[config.mk]
export PLATFORM = asap7
export DESIGN_NAME = output_channel_reserving_buffer
export DESIGN_NICKNAME = d
export VERILOG_FILES = /design/src/rtl/output_channel_reserving_buffer_pkg.sv /design/src/rtl/output_channel_reservation_counter.sv /design/src/rtl/output_channel_reserving_buffer.sv
export SDC_FILE = /design/constraint.sdc
export NUM_CORES = 1
export LEC_CHECK = 0
export BUFFER_PORTS_ARGS = -buffer_cell BUFx4_ASAP7_75t_R
export CELL_PAD_IN_SITES_DETAIL_PLACEMENT = 1
export CELL_PAD_IN_SITES_GLOBAL_PLACEMENT = 2
export CORE_MARGIN = 1
export CORE_UTILIZATION = 35
export CORNER = TC
export DETAILED_ROUTE_END_ITERATION = 16
export PLACE_DENSITY = 0.83
export SYNTH_ARGS = -nofsm -noshare
export SYNTH_HDL_FRONTEND = slang
export SYNTH_SLANG_ARGS = --single-unit
[constraint.sdc]
# times in ps, capacitances in fF
create_clock -name clock -period 620 [get_ports clock]
set_input_delay 31 -clock clock [delete_from_list [all_inputs] [get_ports clock]]
set_output_delay 31 -clock clock [all_outputs]
set_load 5 [all_outputs]
[src/rtl/output_channel_reserving_buffer_pkg.sv]
// Shared widths and the channel entry layout for the PE output channel buffer.
package output_channel_reserving_buffer_pkg;

  localparam int TIA_WORD_WIDTH                 = 32;
  localparam int TIA_TAG_WIDTH                  = 3;
  // Must be wide enough to hold the value DEPTH.
  localparam int TIA_CHANNEL_BUFFER_COUNT_WIDTH = 3;

  typedef struct packed {
    logic [TIA_TAG_WIDTH-1:0]  tag;
    logic [TIA_WORD_WIDTH-1:0] word;
  } channel_entry_t;

endpackage

[src/rtl/output_channel_reservation_counter.sv]
// Tracks reservations between trigger and writeback, qualifies writeback
// enqueues and latches a sticky error on any protocol violation.
module output_channel_reservation_counter #(
  parameter  int MAX_IN_FLIGHT = 2,
  localparam int RES_W         = $clog2(MAX_IN_FLIGHT + 1)
) (
  input  logic             clock,
  input  logic             reset_n,
  input  logic             reserve,
  input  logic             cancel,
  input  logic             enq,
  input  logic             fifo_ovf,
  output logic [RES_W-1:0] res,
  output logic             enq_ok,
  output logic             error
);

  localparam logic [RES_W:0] MAX_RES = (RES_W + 1)'(MAX_IN_FLIGHT);

  logic [RES_W:0] up;
  logic [RES_W:0] dn;
  logic [RES_W:0] res_next;
  logic           underflow;
  logic           res_ovf;
  logic           violation;

  // Covers unreserved enqueue, enq+cancel at res==1 and any cancel past zero.
  assign up        = {1'b0, res} + (RES_W + 1)'(reserve);
  assign dn        = (RES_W + 1)'(enq) + (RES_W + 1)'(cancel);
  assign underflow = up < dn;
  assign res_next  = up - dn;
  assign res_ovf   = !underflow && (res_next > MAX_RES);
  assign violation = underflow || res_ovf || fifo_ovf;
  assign enq_ok    = enq && !violation;

  // NOTE: sequential state uses non-blocking assignments so every register
  // samples pre-edge values regardless of block ordering.
  always_ff @(posedge clock or negedge reset_n) begin
    if (!reset_n) begin
      res   <= '0;
      error <= 1'b0;
    end else if (violation) begin
      error <= 1'b1;
    end else begin
      res <= res_next[RES_W-1:0];
    end
  end

endmodule

[src/rtl/output_channel_reserving_buffer.sv]
// Producer-side output channel FIFO whose full status charges in-flight reservations.
// Optional same-cycle bypass when empty: define TIA_OUTPUT_CHANNEL_BYPASS_EN.
module output_channel_reserving_buffer
  import output_channel_reserving_buffer_pkg::*;
#(
  parameter int DEPTH         = 4,
  parameter int MAX_IN_FLIGHT = 2
) (
  input  logic                                      clock,
  input  logic                                      reset_n,
  input  logic                                      reserve,
  input  logic                                      cancel,
  input  logic                                      enq,
  input  logic [TIA_WORD_WIDTH-1:0]                 enq_data,
  input  logic [TIA_TAG_WIDTH-1:0]                  enq_tag,
  output logic                                      full_status,
  output logic [TIA_CHANNEL_BUFFER_COUNT_WIDTH-1:0] count,
  output logic                                      out_valid,
  output logic [TIA_WORD_WIDTH-1:0]                 out_data,
  output logic [TIA_TAG_WIDTH-1:0]                  out_tag,
  input  logic                                      out_ready,
  output logic                                      error
);

  localparam int PTR_W = $clog2(DEPTH);
  localparam int RES_W = $clog2(MAX_IN_FLIGHT + 1);
  localparam int CNT_W = TIA_CHANNEL_BUFFER_COUNT_WIDTH;

  channel_entry_t mem [DEPTH];
  channel_entry_t enq_entry;
  channel_entry_t head;

  logic [PTR_W-1:0] wr_ptr;
  logic [PTR_W-1:0] rd_ptr;
  logic [CNT_W-1:0] count_q;
  logic [RES_W-1:0] res;
  logic             full_flag;
  logic             fifo_ovf;
  logic             enq_ok;
  logic             bypass;
  logic             head_valid;
  logic             deq;
  logic             wr_en;
  logic             rd_adv;

  assign enq_entry = channel_entry_t'{tag: enq_tag, word: enq_data};
  assign full_flag = count_q == CNT_W'(DEPTH);
  // A full buffer always presents a valid head, so out_ready alone decides the dequeue.
  assign fifo_ovf  = enq && full_flag && !out_ready;

  output_channel_reservation_counter #(
    .MAX_IN_FLIGHT (MAX_IN_FLIGHT)
  ) u_res_counter (
    .clock    (clock),
    .reset_n  (reset_n),
    .reserve  (reserve),
    .cancel   (cancel),
    .enq      (enq),
    .fifo_ovf (fifo_ovf),
    .res      (res),
    .enq_ok   (enq_ok),
    .error    (error)
  );

  // NOTE: every signal written here gets a default first, so no latch is inferred.
  always_comb begin
    bypass = 1'b0;
`ifdef TIA_OUTPUT_CHANNEL_BYPASS_EN
    bypass = enq_ok && (count_q == '0);
`endif
    head_valid = (count_q != '0) || bypass;
    head       = bypass ? enq_entry : mem[rd_ptr];
    deq        = head_valid && out_ready;
    wr_en      = enq_ok && !(bypass && out_ready);
    rd_adv     = deq && !bypass;
  end

  assign out_valid   = head_valid;
  assign out_data    = head_valid ? head.word : '0;
  assign out_tag     = head_valid ? head.tag  : '0;
  assign count       = count_q;
  assign full_status = (int'(count_q) + int'(res)) >= DEPTH;

  // NOTE: storage is not reset; the head is masked while empty, so stale
  // contents are never observable.
  always_ff @(posedge clock) begin
    if (wr_en) mem[wr_ptr] <= enq_entry;
  end

  always_ff @(posedge clock or negedge reset_n) begin
    if (!reset_n) begin
      wr_ptr  <= '0;
      rd_ptr  <= '0;
      count_q <= '0;
    end else begin
      if (wr_en)  wr_ptr <= wr_ptr + PTR_W'(1);
      if (rd_adv) rd_ptr <= rd_ptr + PTR_W'(1);
      count_q <= count_q + CNT_W'(wr_en) - CNT_W'(rd_adv);
    end
  end

endmodule
==> impl_metrics.json, run 1 <==
{
  "status": "completed",
  "maxSlewHeadroom_pct": 2.02,
  "yosys_warnings": 1,
  "dpl_cell_area_um2": 113,
  "switchingPower_uw": 740,
  "ys_seq_area_share_pct": 42.5,
  "die_h_um": 19.3,
  "track_usage_pct": 7.86,
  "postCtsSetupRepairBufs": 0,
  "coreArea_um2": 294,
  "rows": 63,
  "cts_hold_buf": 40,
  "timing.final.ws_setup_ps": 129,
  "final_nets": 1013,
  "critPathKind": "flip-flop to flip-flop",
  "min_path_type": "input port to flip-flop",
  "layout_common_cells": "INVx1 (152), AO21x1 (141), AND3x1 (141)",
  "first_pass_iters": 4,
  "clockBufferDepth": 2,
  "synth.area.top_cells": "DFFHQNx1 (39%), AND3x1 (12%), AO21x1 (12%)",
  "power_frac_comb_pct": 52.9,
  "p_sw_share_pct": 38.2,
  "design_area_um2": 123,
  "synth_xor_area_share_pct": 1.68,
  "tns_ps": 0,
  "synth-simple-area-share_pct": 20.3,
  "drive_gt1_share_pct": 30.7,
  "hpwl_mm": 1.39,
  "antenna_cells": 0,
  "cts_tree": "done",
  "synth_compound_area_share_pct": 23.7,
  "netlist_instances": 875,
  "clock_latency_ps": 85,
  "power-per-cell-area_nw_per_um2": 15800,
  "tightestPinTransition_ps": 314,
  "crit_path_top_delay_cell": "DFFASRHQNx1",
  "slew_viol_final": 0,
  "cp_max_fo": 81,
  "die_area_um2": 373,
  "final_common_cell": "INVx1",
  "synth_cell_types": 27,
  "rsz0062_at_grt": "no",
  "pin_count": 82,
  "htreeDepth": 4,
  "syn-mean-instance-area_um2": 0.120,
  "cts_inserted_buffers": 17,
  "cap_violations": 0,
  "drc": 0,
  "clkTransAtPathRegs_ps": 18,
  "synth_area_um2": 105,
  "grt_start_max_net_pins": 113,
  "synth_top_area_share_pct": 38.9,
  "port_buffers": 81,
  "drt_iter0_markers": 145,
  "end_kind": "flip-flop",
  "crit_required_ps": 690,
  "grt_pass1_wl_mm": 3.69,
  "period_share_pct": 79.1,
  "start_kind": "flip-flop",
  "multi_input_area_um2": 48.4,
  "pwr-share-seq_pct": 31.1,
  "path_cells": "OR2x2 -> FAx1 -> BUFx3 -> OR2x2 -> OA31x2 -> AND5x2 -> BUFx3 -> AND3x1 -> AO21x1",
  "num_vias": 7711,
  "synth_comb_area_leader": "compound AO/OA/AOI/OAI gates",
  "overflow": 0,
  "vias_per_cell": 6.95,
  "critPathBufInv": 2,
  "synth_fa_ha_area_share_pct": 0.514,
  "fin_crit_ps": 491,
  "cpLargestDelayFamily": "simple AND/OR/NAND/NOR gates",
  "dieWidth_um": 19.3,
  "p_int_uw": 1200,
  "cts_root_buffer": "BUFx4",
  "n_fill_cell": 1894,
  "setup_violations": 0,
  "fin_worst_skew_ps": 6.04,
  "syn2layout_area_growth_pct": 17.0,
  "cts_resized": 0,
  "finalHoldViolations": 0,
  "dp.cells": 1035,
  "cp.arrival_ps": 560,
  "avgRoutedWirePerCell_um": 2.12,
  "max-vdd-ir-drop_v": 0.00479,
  "ys_ff_latch": 150,
  "routabilityCongestion": 0.519,
  "leakagePower_uw": 0.105,
  "fin_cells": 1109,
  "ant_nets": 0,
  "place_ws_ps": 134,
  "fin_hold_ws_ps": 4.65,
  "seqCellArea_um2": 44.6,
  "synth_area_leader_cell": "DFFHQNx1",
  "first_global_vias": 7347,
  "fmax_ghz": 2.04,
  "clkPwrFrac_pct": 15.9,
  "cts.sinks": 150,
  "drt-total-wl_mm": 2.35,
  "start_util_pct": 35.7,
  "cpPeakStageDelay_ps": 76
}
[cell families after synthesis]
logic type                 Yosys count
AOI/OAI and AO/OA                  252
and+or+nand+nor                    239
buffers and inverters              219
DFF                                150
xor gates and xnor gates            11
adders and majority gates            3
other                                1
[metal layers]
layer	wire length [µm]	vias up	track usage, %
M6	0	0	0
M3	1120	397	15.8
M7	0	-	0
M5	56	0	1.88
M2	1010	4189	18.5
M1	-	3066	-
M4	174	59	2.04
[worst register-to-register path: stages (launching register included)]
cell         delay [ps]
DFFASRHQNx1          76
OR2x2                37
FAx1                 38
BUFx3                31
OR2x2                22
OA31x2               30
AND5x2               48
BUFx3                73
AND3x1              103
AO21x1               18
[final cells by class]
type | count | share of cell area, %
repair buffers | 134 | 10.1
flip-flops and latches | 150 | 36.4
inverters | 152 | 5.42
clock inverters | 11 | 1.30
well taps | 126 | 2.99
multi-input cells | 505 | 39.5
clock buffers | 21 | 3.98
tie cells | 10 | 0.357
[power groups by stage]
stage                     Combinational [µW]  Clock (µW)  Sequential, µW
after floorplan                          839           0             609
after global placement                  1020           0             614
after detailed placement                1020           0             615
after CTS                               1030         312             605
after global routing                    1080         320             612
final                                   1030         309             604
[cell usage after synthesis]
cell type / count
AOI21x1: 1
NAND2x2: 1
BUFx3: 13
OR2x2: 6
DFFASRHQNx1: 10
OA21x2: 38
OR5x1: 1
DFFHQNx1: 140
BUFx6f: 1
XNOR2x2: 9
AND3x1: 141
OR3x1: 1
AO21x1: 141
BUFx2: 53
NOR2x1: 2
OAI22x1: 1
INVx1: 152
NAND3x1: 1
MAJx2: 1
OA31x2: 1
AND2x2: 7
TIEHIx1: 1
XOR2x2: 2
NAND2x1: 78
FAx1: 2
OA211x2: 70
AND5x2: 1
[through the flow]
step,power (µW),utilization [%]
floorplan,1450,-
global placement,1630,38.5
detailed placement,1640,38.5
CTS,1950,41.7
global route,2010,41.7
finish,1940,41.7
[state kept, by name (all words and copies together), names as in the netlist]
name	count
count	3
mem	140
rd_ptr	2
u_res_counter.error	1
u_res_counter.res	2
wr_ptr	2
[path summary, 6_finish.rpt]
kind | to | cells past startpoint | slack [ps] | startpoint
max in group asynchronous | rd_ptr[1] | 5 | 582 | reset_n
setup reg to reg | mem[2][8] | 9 | 129 | u_res_counter.res[0]
hold / removal | mem[1][7] | 4 | 5 | enq_data[7]
hold reg to reg | u_res_counter.error | 1 | 56 | u_res_counter.error
setup / recovery | mem[2][8] | 9 | 129 | u_res_counter.res[0]
min in group asynchronous | u_res_counter.res[0] | 5 | 13 | reset_n
(Power assumes the default switching activity.)
==> run 2: changes to the inputs <==
--- a/config.mk
+++ b/config.mk
@@ -5,6 +5,7 @@
 export SDC_FILE = /design/constraint.sdc
 export NUM_CORES = 1
 export LEC_CHECK = 0
+export ABC_AREA = 1
 export BUFFER_PORTS_ARGS = -buffer_cell BUFx4_ASAP7_75t_R
 export CELL_PAD_IN_SITES_DETAIL_PLACEMENT = 1
 export CELL_PAD_IN_SITES_GLOBAL_PLACEMENT = 2
@@ -12,7 +13,7 @@
 export CORE_UTILIZATION = 35
 export CORNER = TC
 export DETAILED_ROUTE_END_ITERATION = 16
-export PLACE_DENSITY = 0.83
+export PLACE_DENSITY = 0.85
 export SYNTH_ARGS = -nofsm -noshare
 export SYNTH_HDL_FRONTEND = slang
 export SYNTH_SLANG_ARGS = --single-unit
==> constraint.sdc (replaced) <==
# times in ps, capacitances in fF
create_clock -name clock -period 420 [get_ports clock]
set_input_delay 21 -clock clock [delete_from_list [all_inputs] [get_ports clock]]
set_output_delay 21 -clock clock [all_outputs]
set_load 5 [all_outputs]
==> impl_metrics.json, run 2 <==
{
  "status": "finished, violations left",
  "violations": "negative setup slack",
  "first_pass_iters": 4,
  "syn-mean-instance-area_um2": 0.121,
  "num_vias": 8712,
  "yosys_warnings": 1,
  "die_area_um2": 402,
  "clock_latency_ps": 87,
  "max-vdd-ir-drop_v": 0.00596,
  "start_util_pct": 35.6,
  "ys_seq_area_share_pct": 39.1,
  "postSynth.asyncResetShare_pct": 6.67,
  "power_frac_comb_pct": 58.1,
  "synth_top_area_share_pct": 35.8,
  "ant_nets": 0,
  "first_global_vias": 8530,
  "cts.sinks": 150,
  "start_kind": "flip-flop",
  "final_nets": 1109,
  "routed-wl-m3_mm": 1.39,
  "critPathBufInv": 3,
  "rows": 66,
  "pwr-share-seq_pct": 29.0,
  "synth_most_common_cell": "AO21x1",
  "antenna_cells": 0,
  "synth_area_leader_cell": "DFFHQNx1",
  "slew_viol_final": 0,
  "cts_root_buffer": "BUFx4",
  "p_int_uw": 1890,
  "rsz0062_at_grt": "yes",
  "drt-total-wl_mm": 2.79,
  "total_power_uw": 3310,
  "critPathKind": "flip-flop to flip-flop",
  "timing.final.ws_setup_ps": -10.8,
  "synth_cell_types": 28,
  "end_kind": "flip-flop",
  "avgRoutedWirePerCell_um": 2.30,
  "synth.area.top_cells": "DFFHQNx1 (36%), AO21x1 (22%), NAND2x1 (11%)",
  "crit_required_ps": 489,
  "clockBufferDepth": 2,
  "cap_violations": 0,
  "cp.arrival_ps": 500,
  "die_h_um": 20.1,
  "grt_pass1_wl_mm": 4.35,
  "dieWidth_um": 20.1,
  "layout_common_cells": "AO21x1 (283), NAND2x1 (148), OR3x1 (140), DFFHQNx1 (140), BUFx4 (82)",
  "maxSlewHeadroom_pct": 38.3,
  "leakagePower_uw": 0.106,
  "overflow": 0,
  "grt_start_max_net_pins": 78,
  "fin_crit_ps": 431,
  "final_util_pct": 42.1,
  "fin_cells": 1211,
  "drt_iter0_markers": 241,
  "ys_top_cells_by_count": "AO21x1 (283), NAND2x1 (148), DFFHQNx1 (140), OR3x1 (140), BUFx2 (60)",
  "port_buffers": 81,
  "hpwl_mm": 1.59,
  "setup_violations": 37,
  "period_share_pct": 103,
  "routabilityCongestion": 0.516,
  "fin_worst_skew_ps": 7.53,
  "crit_path_top_delay_cell": "DFFASRHQNx1",
  "vias_per_cell": 7.19,
  "critPathMostFrequentCell": "NAND2x1",
  "clkPwrFrac_pct": 12.9,
  "clkTransAtPathRegs_ps": 18,
  "cts_inserted_buffers": 17,
  "netlist_instances": 940,
  "track_usage_pct": 8.44,
  "switchingPower_uw": 1420,
  "cpPeakStageDelay_ps": 61,
  "htreeDepth": 4,
  "finalHoldViolations": 0,
  "drive_gt1_share_pct": 21.6,
  "ys_ff_latch": 150,
  "power-per-cell-area_nw_per_um2": 24600,
  "p_sw_share_pct": 42.8,
  "wl_m2_mm": 1.15,
  "cts_tree": "done",
  "final_common_cell": "AO21x1",
  "min_path_type": "input port to flip-flop",
  "pin_count": 82,
  "m4WireLength_um": 194,
  "cpLargestDelayFamily": "simple AND/OR/NAND/NOR gates",
  "largest-register": "mem",
  "yosys_most_used_dff": "DFFHQNx1",
  "fmax_ghz": 2.32,
  "cp_max_fo": 77,
  "largest_register_ffs": 140,
  "drc": 0,
  "path_cells": "INVx1 -> NAND2x1 -> FAx1 -> BUFx3 -> NAND3x1 -> AOI21x1 -> NOR3x2 -> NAND2x2 -> BUFx10 -> OR3x1 -> NAND2x1",
  "dp.cells": 1105,
  "synth_area_um2": 114,
  "syn2layout_area_growth_pct": 18.2,
  "coreArea_um2": 320,
  "tightestPinTransition_ps": 197
}
[run 2: cell count changes in the layout (fill, tap and decap cells not counted), sizes merged, moves of 42 or more]
cell   change
AND3     -141
AO21     +142
BUF       +42
INV       -96
NAND2     +70
OA211     -70
OR3      +139
[run 2: layout make-up]
cell class	count	area, µm²
clock inverters	13	2.55
flip-flops and latches	150	44.6
fillers	2075	186
clock buffers	19	4.01
repair buffers	178	16.5
multi-input cells	652	60.3
tie cells	10	0.437
well taps	132	3.85
inverters	57	2.57
[run 2: path summary, 6_finish.rpt]
kind | slack, ps | start | endpoint | cells after the start
setup / recovery | -11 | u_res_counter.res[0] | mem[0][9] | 11
hold / removal | 3 | enq_data[24] | mem[0][24] | 5
setup reg to reg | -11 | u_res_counter.res[0] | mem[0][9] | 11
hold reg to reg | 56 | u_res_counter.error | u_res_counter.error | 1
max in group asynchronous | 378 | reset_n | rd_ptr[0] | 6
min in group asynchronous | 15 | reset_n | u_res_counter.res[0] | 6
[run 2: cell families after synthesis]
logic type      synth area share [%]
fa+ha+maj                      0.358
xor+xnor                        1.42
compound gates                  26.5
flops                           39.1
simple gates                    24.5
buf+inv                         8.06
other cells                   0.0383
[run 2: tightest hold or removal path: cells and delay by family]
family	cells	cell delay, ps
buffers and inverters	3	54
and+or+nand+nor	2	27
[run 2: timing repair]
action	4_1_cts	5_1_grt
endpoints found under the setup margin	0	111
setup buffers	0	4
hold buffers	69	1
gates resized for setup	0	5
endpoints found under the hold margin	151	1
[run 2: power groups by stage]
| stage | registers [µW] | clock network (µW) | logic (µW) |
|---|---|---|---|
| floorplan | 964 | 0 | 1580 |
| global placement | 976 | 0 | 1890 |
| detailed placement | 980 | 0 | 1900 |
| CTS | 962 | 430 | 1920 |
| global route | 973 | 442 | 2010 |
| finish | 961 | 427 | 1920 |
[run 2: stage by stage]
stage	cell area, µm²	TNS [ps]	hold slack (ps)	setup slack [ps]
floorplan	115	-1852	-0.163	-20.9
global placement	123	0	25.2	20.4
detailed placement	123	0	25.3	9.95
CTS	134	0	0.488	8.13
global route	135	-16.8	0.491	-2.97
finish	135	-127	3.09	-10.8
[run 2: per-layer routing]
layer / global-route usage, % / vias up / part of all wire [%]
M5: 1.72 / 0 / 1.8
M3: 17.7 / 381 / 50
M6: 0 / 0 / 0
M2: 19.3 / 4862 / 41
M4: 2.11 / 62 / 7.0
M1: - / 3407 / -
M7: 0 / - / 0
==> run 3: changes to the inputs <==
==> constraint.sdc (replaced) <==
# times in ps, capacitances in fF
create_clock -name clock -period 420 [get_ports clock]
set_input_delay 42 -clock clock [delete_from_list [all_inputs] [get_ports clock]]
set_output_delay 42 -clock clock [all_outputs]
set_load 5 [all_outputs]
==> impl_metrics.json, run 3 (synthesis gave the netlist of run 2 again) <==
{
  "htreeDepth": 4,
  "antenna_cells": 0,
  "cts_tree": "done",
  "crit_path_top_delay_cell": "BUFx4",
  "critPathBufInv": 2,
  "path_cells": "BUFx4 -> AO21x1 -> AO21x1 -> AOI21x1 -> BUFx4",
  "routabilityCongestion": 0.519,
  "die_h_um": 20.1,
  "setup_violations": 0,
  "port_buffers": 81,
  "fin_crit_ps": 407,
  "clock_latency_ps": 85,
  "period_share_pct": 97.0,
  "design_area_um2": 131,
  "rsz0062_at_grt": "yes",
  "min_path_type": "input port to flip-flop",
  "drive_gt1_share_pct": 16.8,
  "avgRoutedWirePerCell_um": 2.40,
  "cap_violations": 0,
  "critPathKind": "flip-flop to primary output",
  "vias_per_cell": 7.36,
  "cts_root_buffer": "BUFx4",
  "routed-wl-m3_mm": 1.35,
  "hpwl_mm": 1.64,
  "clockBufferDepth": 2,
  "pin_count": 82,
  "first_global_vias": 8220,
  "overflow": 0,
  "rows": 66,
  "timing.final.ws_setup_ps": 12.8,
  "m4WireLength_um": 190,
  "cp.arrival_ps": 365,
  "tightestPinTransition_ps": 165,
  "fin_cells": 1149,
  "grt_pass1_wl_mm": 4.27,
  "place_ws_ps": 8.30,
  "slew_viol_final": 0,
  "clkTransAtPathRegs_ps": 19,
  "end_kind": "primary output",
  "cts.sinks": 150,
  "wl_m2_mm": 1.17,
  "cts_inserted_buffers": 17,
  "start_util_pct": 35.6,
  "largest-register": "mem",
  "final_common_cell": "AO21x1",
  "final_nets": 1047,
  "syn2layout_area_growth_pct": 14.7,
  "status": "completed",
  "fin_hold_ws_ps": 3.01,
  "finalHoldViolations": 0,
  "drt_iter0_markers": 158,
  "fmax_ghz": 2.46,
  "dieWidth_um": 20.1,
  "layout_common_cells": "AO21x1 (283), NAND2x1 (148), OR3x1 (140), DFFHQNx1 (140), BUFx4 (83)",
  "cpLargestDelayFamily": "buffers and inverters",
  "drt-total-wl_mm": 2.76,
  "ant_nets": 0,
  "fin_worst_skew_ps": 5.59,
  "cpPeakStageDelay_ps": 74,
  "largest_register_ffs": 140,
  "num_vias": 8457,
  "first_pass_iters": 3,
  "track_usage_pct": 8.31,
  "crit_required_ps": 378,
  "dpl_cell_area_um2": 123,
  "die_area_um2": 402,
  "coreArea_um2": 320,
  "maxSlewHeadroom_pct": 48.5,
  "drc": 0,
  "dp.cells": 1109,
  "grt_start_max_net_pins": 72,
  "start_kind": "flip-flop",
  "cp_max_fo": 71
}
-- run 3: worst paths after layout --
path                                            from                   end  slack [ps]  cells after the start
min in group asynchronous                    reset_n  u_res_counter.res[0]           7                      4
worst min-delay path                    enq_data[28]            mem[0][28]           3                      4
worst min register to register   u_res_counter.error   u_res_counter.error          56                      1
worst max-delay path                       rd_ptr[1]          out_data[19]          13                      5
worst max register to register  u_res_counter.res[0]            mem[3][17]          14                     12
max in group asynchronous                    reset_n             rd_ptr[1]         389                      4
-- run 3: through the flow --
| step | TNS (ps) | util (%) |
|---|---|---|
| 2_1_floorplan | -1852 | - |
| 3_3_place_gp | 0 | 38.3 |
| 3_5_place_dp | 0 | 38.3 |
| 4_1_cts | 0 | 40.6 |
| 5_1_grt | -4.84 | 40.8 |
| 6_report | 0 | 40.8 |
-- run 3: layout make-up --
type                       count  area, µm²
clock inverter                 9       1.65
tie                           10      0.437
sequential                   150       44.6
timing repair buffer         116       12.0
multi-input combinational    652       60.3
clock buffer                  23       5.53
fill                        1988        190
inverter                      57       2.57
tap                          132       3.85
-- run 3: tightest hold or removal path, cell delays in order --
cell,delay (ps)
BUFx4,22
INVx1,14
OR3x1,19
NAND2x1,7
-- run 3: what timing repair did --
| item | in CTS | in global routing |
|---|---|---|
| hold buffers | 3 | 1 |
| endpoints found under the hold margin | 10 | 2 |
| resized for setup | 0 | 6 |
| endpoints found under the setup margin | 0 | 108 |
| setup buffers | 0 | 4 |
-- run 3: per-layer routing --
| layer | up-vias | track usage, % | share of wire [%] |
|---|---|---|---|
| M7 | - | 0 | 0 |
| M6 | 0 | 0 | 0 |
| M5 | 0 | 1.45 | 1.6 |
| M4 | 52 | 2.13 | 6.9 |
| M3 | 359 | 16.8 | 49 |
| M2 | 4763 | 19.9 | 43 |
| M1 | 3283 | - | - |
Power of run 3 is not shown: default switching activity piles up to over one toggle a cycle in this logic, so the estimate is an artifact.
